### src/rtl/bcd_pkg.sv
// Shared types and constants for the serial BCD accumulator.
package bcd_pkg;

    typedef enum logic [1:0] {
        ST_IDLE = 2'd0,
        ST_ADD  = 2'd1,
        ST_DONE = 2'd2
    } state_t;

    localparam int        BCD_W    = 4;
    localparam logic [3:0] BCD_MAX  = 4'd9;
    localparam logic [3:0] BCD_CORR = 4'd6;

endpackage

### src/rtl/bcd_digit_add.sv
// Combinational single-digit BCD adder: a + b + carry-in, decimal-corrected.
module bcd_digit_add
    import bcd_pkg::*;
(
    input  logic [3:0] a_i,
    input  logic [3:0] b_i,
    input  logic       c_i,
    output logic [3:0] s_o,
    output logic       c_o
);

    logic [4:0] raw;

    // Binary add, then push results above nine back into the decimal range.
    always_comb begin
        raw = {1'b0, a_i} + {1'b0, b_i} + {4'd0, c_i};
        s_o = raw[3:0];
        c_o = 1'b0;
        if (raw > {1'b0, BCD_MAX}) begin
            s_o = raw[3:0] + BCD_CORR;
            c_o = 1'b1;
        end
    end

endmodule

### src/rtl/bcd_serial_accumulator.sv
// Multi-digit BCD accumulator, one digit per clock through a shared digit adder.
// Optional build macro: BCD_SAT_EN (saturate to all nines on overflow).
//
// state   | meaning
// IDLE    | waiting for an operand, in_ready high, clr honoured
// ADD     | one digit of work + operand per cycle, carry chained
// DONE    | commit work (or error) to the outputs, clr takes priority
module bcd_serial_accumulator
    import bcd_pkg::*;
#(
    parameter int DIGITS = 4
) (
    input  logic                    clk_i,
    input  logic                    reset_n_i,
    input  logic                    in_valid_i,
    output logic                    in_ready_o,
    input  logic [4*DIGITS-1:0]     operand_i,
    input  logic                    clr_i,
    output logic [4*DIGITS-1:0]     sum_o,
    output logic                    out_valid_o,
    output logic                    ovf_o,
    output logic                    err_o
);

    localparam int IDX_W = (DIGITS > 1) ? $clog2(DIGITS) : 1;
    localparam logic [IDX_W-1:0]    IDX_LAST  = IDX_W'(DIGITS - 1);
    localparam logic [4*DIGITS-1:0] ALL_NINES = {DIGITS{BCD_MAX}};

    state_t                 state_q;
    logic [IDX_W-1:0]       idx_q;
    logic                   carry_q;
    logic                   bad_q;
    logic [4*DIGITS-1:0]    work_q;
    logic [4*DIGITS-1:0]    opnd_q;
    logic [4*DIGITS-1:0]    sum_q;
    logic                   ovf_q;
    logic                   err_q;
    logic                   out_valid_q;
    logic                   in_ready_q;

    logic [3:0]             work_dig;
    logic [3:0]             opnd_dig;
    logic [3:0]             dig_sum_d;
    logic                   dig_carry_d;
    logic                   bad_digit_d;

    // Select the current digit pair for the shared adder.
    always_comb begin
        work_dig = work_q[idx_q*BCD_W +: BCD_W];
        opnd_dig = opnd_q[idx_q*BCD_W +: BCD_W];
    end

    // Flag an incoming operand carrying any non-decimal digit.
    always_comb begin
        bad_digit_d = 1'b0;
        for (int i = 0; i < DIGITS; i++) begin
            if (operand_i[i*BCD_W +: BCD_W] > BCD_MAX) begin
                bad_digit_d = 1'b1;
            end
        end
    end

    bcd_digit_add u_digit_add (
        .a_i (work_dig),
        .b_i (opnd_dig),
        .c_i (carry_q),
        .s_o (dig_sum_d),
        .c_o (dig_carry_d)
    );

    // Sequencing FSM with registered outputs; sum only moves on commit, clr or reset.
    always_ff @(posedge clk_i) begin
        if (!reset_n_i) begin
            state_q     <= ST_IDLE;
            idx_q       <= '0;
            carry_q     <= 1'b0;
            bad_q       <= 1'b0;
            work_q      <= '0;
            opnd_q      <= '0;
            sum_q       <= '0;
            ovf_q       <= 1'b0;
            err_q       <= 1'b0;
            out_valid_q <= 1'b0;
            in_ready_q  <= 1'b1;
        end else begin
            out_valid_q <= 1'b0;
            case (state_q)
                ST_IDLE: begin
                    if (clr_i) begin
                        sum_q <= '0;
                        ovf_q <= 1'b0;
                        err_q <= 1'b0;
                    end
                    if (in_valid_i) begin
                        opnd_q     <= operand_i;
                        // A simultaneous clr means the add starts from zero.
                        work_q     <= clr_i ? '0 : sum_q;
                        idx_q      <= '0;
                        carry_q    <= 1'b0;
                        in_ready_q <= 1'b0;
                        bad_q      <= bad_digit_d;
                        state_q    <= bad_digit_d ? ST_DONE : ST_ADD;
                    end
                end
                ST_ADD: begin
                    work_q[idx_q*BCD_W +: BCD_W] <= dig_sum_d;
                    carry_q <= dig_carry_d;
                    if (idx_q == IDX_LAST) begin
                        idx_q   <= '0;
                        state_q <= ST_DONE;
                    end else begin
                        idx_q <= idx_q + 1'b1;
                    end
                end
                ST_DONE: begin
                    out_valid_q <= 1'b1;
                    in_ready_q  <= 1'b1;
                    state_q     <= ST_IDLE;
                    if (clr_i) begin
                        sum_q <= '0;
                        ovf_q <= 1'b0;
                        err_q <= 1'b0;
                    end else if (bad_q) begin
                        ovf_q <= 1'b0;
                        err_q <= 1'b1;
                    end else begin
`ifdef BCD_SAT_EN
                        sum_q <= carry_q ? ALL_NINES : work_q;
`else
                        sum_q <= work_q;
`endif
                        ovf_q <= carry_q;
                        err_q <= 1'b0;
                    end
                end
                default: begin
                    state_q    <= ST_IDLE;
                    in_ready_q <= 1'b1;
                end
            endcase
        end
    end

    assign in_ready_o  = in_ready_q;
    assign sum_o       = sum_q;
    assign out_valid_o = out_valid_q;
    assign ovf_o       = ovf_q;
    assign err_o       = err_q;

`ifndef BCD_SAT_EN
    logic unused_nines;
    assign unused_nines = ^ALL_NINES;
`endif

endmodule
### config.mk
export PLATFORM = asap7
export DESIGN_NAME = bcd_serial_accumulator
export DESIGN_NICKNAME = d
export VERILOG_FILES = /design/src/rtl/bcd_pkg.sv /design/src/rtl/bcd_digit_add.sv /design/src/rtl/bcd_serial_accumulator.sv
export SDC_FILE = /design/constraint.sdc
export NUM_CORES = 1
export LEC_CHECK = 0
export BUFFER_PORTS_ARGS = -buffer_cell BUFx3_ASAP7_75t_R
export CELL_PAD_IN_SITES_DETAIL_PLACEMENT = 1
export CELL_PAD_IN_SITES_GLOBAL_PLACEMENT = 1
export CORE_MARGIN = 3
export CORE_UTILIZATION = 52
export CORNER = TC
export CTS_BUF_LIST = BUFx4_ASAP7_75t_R
export DETAILED_ROUTE_END_ITERATION = 12
export GPL_TIMING_DRIVEN = 0
export PLACE_DENSITY = 0.95
export SLEW_MARGIN = 20
export SYNTH_ARGS = -nofsm -noshare
export SYNTH_HDL_FRONTEND = slang
export SYNTH_HIERARCHICAL = 1
export SYNTH_MINIMUM_KEEP_SIZE = 0
export SYNTH_SLANG_ARGS = --single-unit
### constraint.sdc
# times in ps, capacitances in fF
create_clock -name clk_i -period 810 [get_ports clk_i]
set_input_delay 40.5 -clock clk_i [delete_from_list [all_inputs] [get_ports clk_i]]
set_output_delay 40.5 -clock clk_i [all_outputs]
set_load 0.5 [all_outputs]
==> flow_summary.json <==
{
  "outcome": "completed",
  "postCtsSetupBuffers": 0,
  "n_fill_cell": 626,
  "leakagePower_nw": 49.1,
  "finalSetupViolations": 0,
  "synth_area_um2": 45.3,
  "max_stage_delay_ps": 99,
  "clk_pin_slew_worst_paths_ps": 21,
  "path_cells": "BUFx3, BUFx2, OR2x2, OAI21x1, AO21x1, FAx1, INVx1, MAJx2, MAJx2, FAx1, INVx1, AOI211x1, OR2x2, OR5x1, AO22x1, OA211x2",
  "async_flop_share": 0,
  "criticalPathCategory": "flip-flop to flip-flop",
  "drt_first_pass_iters": 4,
  "rows": 33,
  "syn_inst": 344,
  "slew_headroom": 0.614,
  "viasPerCell": 7.35,
  "start_kind": "flip-flop",
  "htree_num_levels": 3,
  "clock_latency_ps": 62,
  "cts_hold_buf": 0,
  "dpl.hpwl_um": 867,
  "yosysSeqAreaShare": 0.373,
  "syn_avg_cell_area_um2": 0.132,
  "clkSinkCount": 58,
  "first_global_vias": 3220,
  "max_clock_freq_mhz": 1650,
  "routabilityCongestion": 0.578,
  "grt-ovfl-total": 0,
  "synth.top_cell.area_share": 0.373,
  "grt_first_pass_wirelength_um": 1720,
  "finalCritPeriodShare": 0.749,
  "vias": 3411,
  "synth_most_common_cell": "DFFHQNx1",
  "port-buffer-count": 39,
  "grt_start_max_net_pins": 11,
  "synth-main-ff-cell": "DFFHQNx1",
  "die_h_um": 15.3,
  "dr_wl_m4_um": 122,
  "drc": 0,
  "netlist-cell-type-count": 36,
  "slew_violations": 0,
  "period_needed_ps": 607,
  "clock-root-buffer": "BUFx4",
  "finalClockSkew_ps": 4.14,
  "p_total_mw": 0.191,
  "die-area_um2": 235,
  "cts_buffers": 9,
  "crit_arrival_ps": 663,
  "initial_core_util": 0.548,
  "drive_above_1_share": 0.417,
  "track_usage": 0.0579,
  "hold_class": "input pin to flip-flop",
  "antenna_cells": 0,
  "m2Wirelength_um": 419,
  "maxCapViolations": 0,
  "die_w_um": 15.3,
  "synth_common_cells": "DFFHQNx1, INVx1, OA211x2",
  "critPathMaxFanout": 10,
  "required_ps": 866,
  "tns_ps": 0,
  "cts_resized": 0,
  "area_growth_pct": 14.7,
  "wl_m3_um": 507,
  "ys_warn_count": 33,
  "synth_seq_cells": 58,
  "io_pins": 40,
  "peakVddDrop_mv": 1.12,
  "syn-num-nets": 367,
  "finalHoldViolCount": 0,
  "core-area_um2": 82.8,
  "wire_per_inst_um": 2.38,
  "drt_iter0_markers": 68,
  "finalNetCount": 417,
  "grt_setup_unrepaired": "false",
  "synth_top_area_cell": "DFFHQNx1",
  "end_kind": "flip-flop",
  "crit_path_top_delay_cell": "FAx1",
  "postRouteAntennaNets": 0,
  "worstMarginPinSlew_ps": 124,
  "p_per_area_nw_per_um2": 3680,
  "cts_tree": "done",
  "synth_area_leaders": "DFFHQNx1, OA211x2, OAI22x1, NAND2x1, INVx1",
  "wl_um": 1110,
  "cts_buffer_depth": 2
}
critical path, delay by kind of cell, from the launching register on:
family | cells | cell delay (ps)
AO/OA/AOI/OAI | 5 | 117
AND/OR/NAND/NOR | 3 | 116
adder cells (fa/ha/maj) | 4 | 185
buffers and inverters | 4 | 127
flip-flops | 1 | 52
layout by cell type, fill, tap and decap left out, drive strengths merged:
cell / n
AND2: 21
AND3: 9
AND4: 1
AO21: 20
AO22: 17
AO221: 4
AO32: 2
AOI21: 2
AOI211: 1
BUF: 74
DFFHQN: 58
FA: 3
INV: 57
MAJ: 2
NAND2: 25
NAND3: 1
NOR2: 6
OA21: 4
OA211: 37
OA31: 1
OAI21: 11
OAI22: 18
OR2: 11
OR3: 1
OR4: 6
OR5: 4
XNOR2: 2
per-layer routing:
metal / up-vias / global-route usage / share of wire
M1: 1291 / - / -
M2: 1900 / 0.128 / 0.38
M3: 182 / 0.108 / 0.46
M4: 36 / 0.0270 / 0.11
M5: 2 / 0.0192 / 0.050
M6: 0 / 0 / 0.00090
M7: - / 0 / 0
cell type report:
class / count / area [µm²] / area share
Sequential cell: 58 / 16.9 / 0.325
Multi-Input combinational cell: 209 / 23.2 / 0.446
Inverter: 52 / 2.38 / 0.0457
Clock buffer: 10 / 1.02 / 0.0196
Buffer: 25 / 2.84 / 0.0547
Clock inverter: 5 / 0.306 / 0.00589
Tap cell: 66 / 1.92 / 0.0370
Timing Repair Buffer: 39 / 3.41 / 0.0656
worst paths after layout:
path / start / endpoint / slack, ps / depth (start not counted)
max: idx_q[1] / work_q[11] / 203 / 16
min: operand_i[4] / opnd_q[4] / 7 / 2
max reg2reg: idx_q[1] / work_q[11] / 203 / 16
min reg2reg: work_q[13] / sum_o[13] / 69 / 2
stage by stage:
stage / std cells / util / cell area, µm² / setup slack, ps / hold WS [ps]
final: 464 / 0.628 / 52.0 / 203 / 7.49
after global routing: 464 / 0.628 / 52.0 / 179 / 4.15
after CTS: 464 / 0.628 / 52.0 / 209 / 6.99
after detailed placement: 449 / 0.612 / 50.7 / 214 / 69.5
after global placement: 449 / 0.612 / 50.7 / 226 / 68.7
after floorplan: 344 / - / 45.3 / 258 / 53.0
cell families (layout without fill, tap and decap cells):
family | Yosys count | count (layout) | synth area share
DFF | 58 | 58 | 0.373
and+or+nand+nor | 85 | 85 | 0.173
adders and majority gates | 5 | 5 | 0.0193
xor gates and xnor gates | 2 | 2 | 0.00740
buffers and inverters | 77 | 131 | 0.115
AOI/OAI and AO/OA | 117 | 117 | 0.312
state kept, by name (all words and copies together) (netlist names):
name         count
in_ready_o       1
carry_q          1
bad_q            1
state_q          2
err_o            1
ovf_o            1
opnd_q          16
idx_q            2
out_valid_o      1
sum_o           16
work_q          16
power by group:
| part | internal (mW) | switching, mW |
|---|---|---|
| sequential | 0.0903 | 0.00375 |
| combinational | 0.0197 | 0.0227 |
| clock | 0.0238 | 0.0312 |
| total | 0.134 | 0.0577 |
Power figures use the tool's default switching activity.
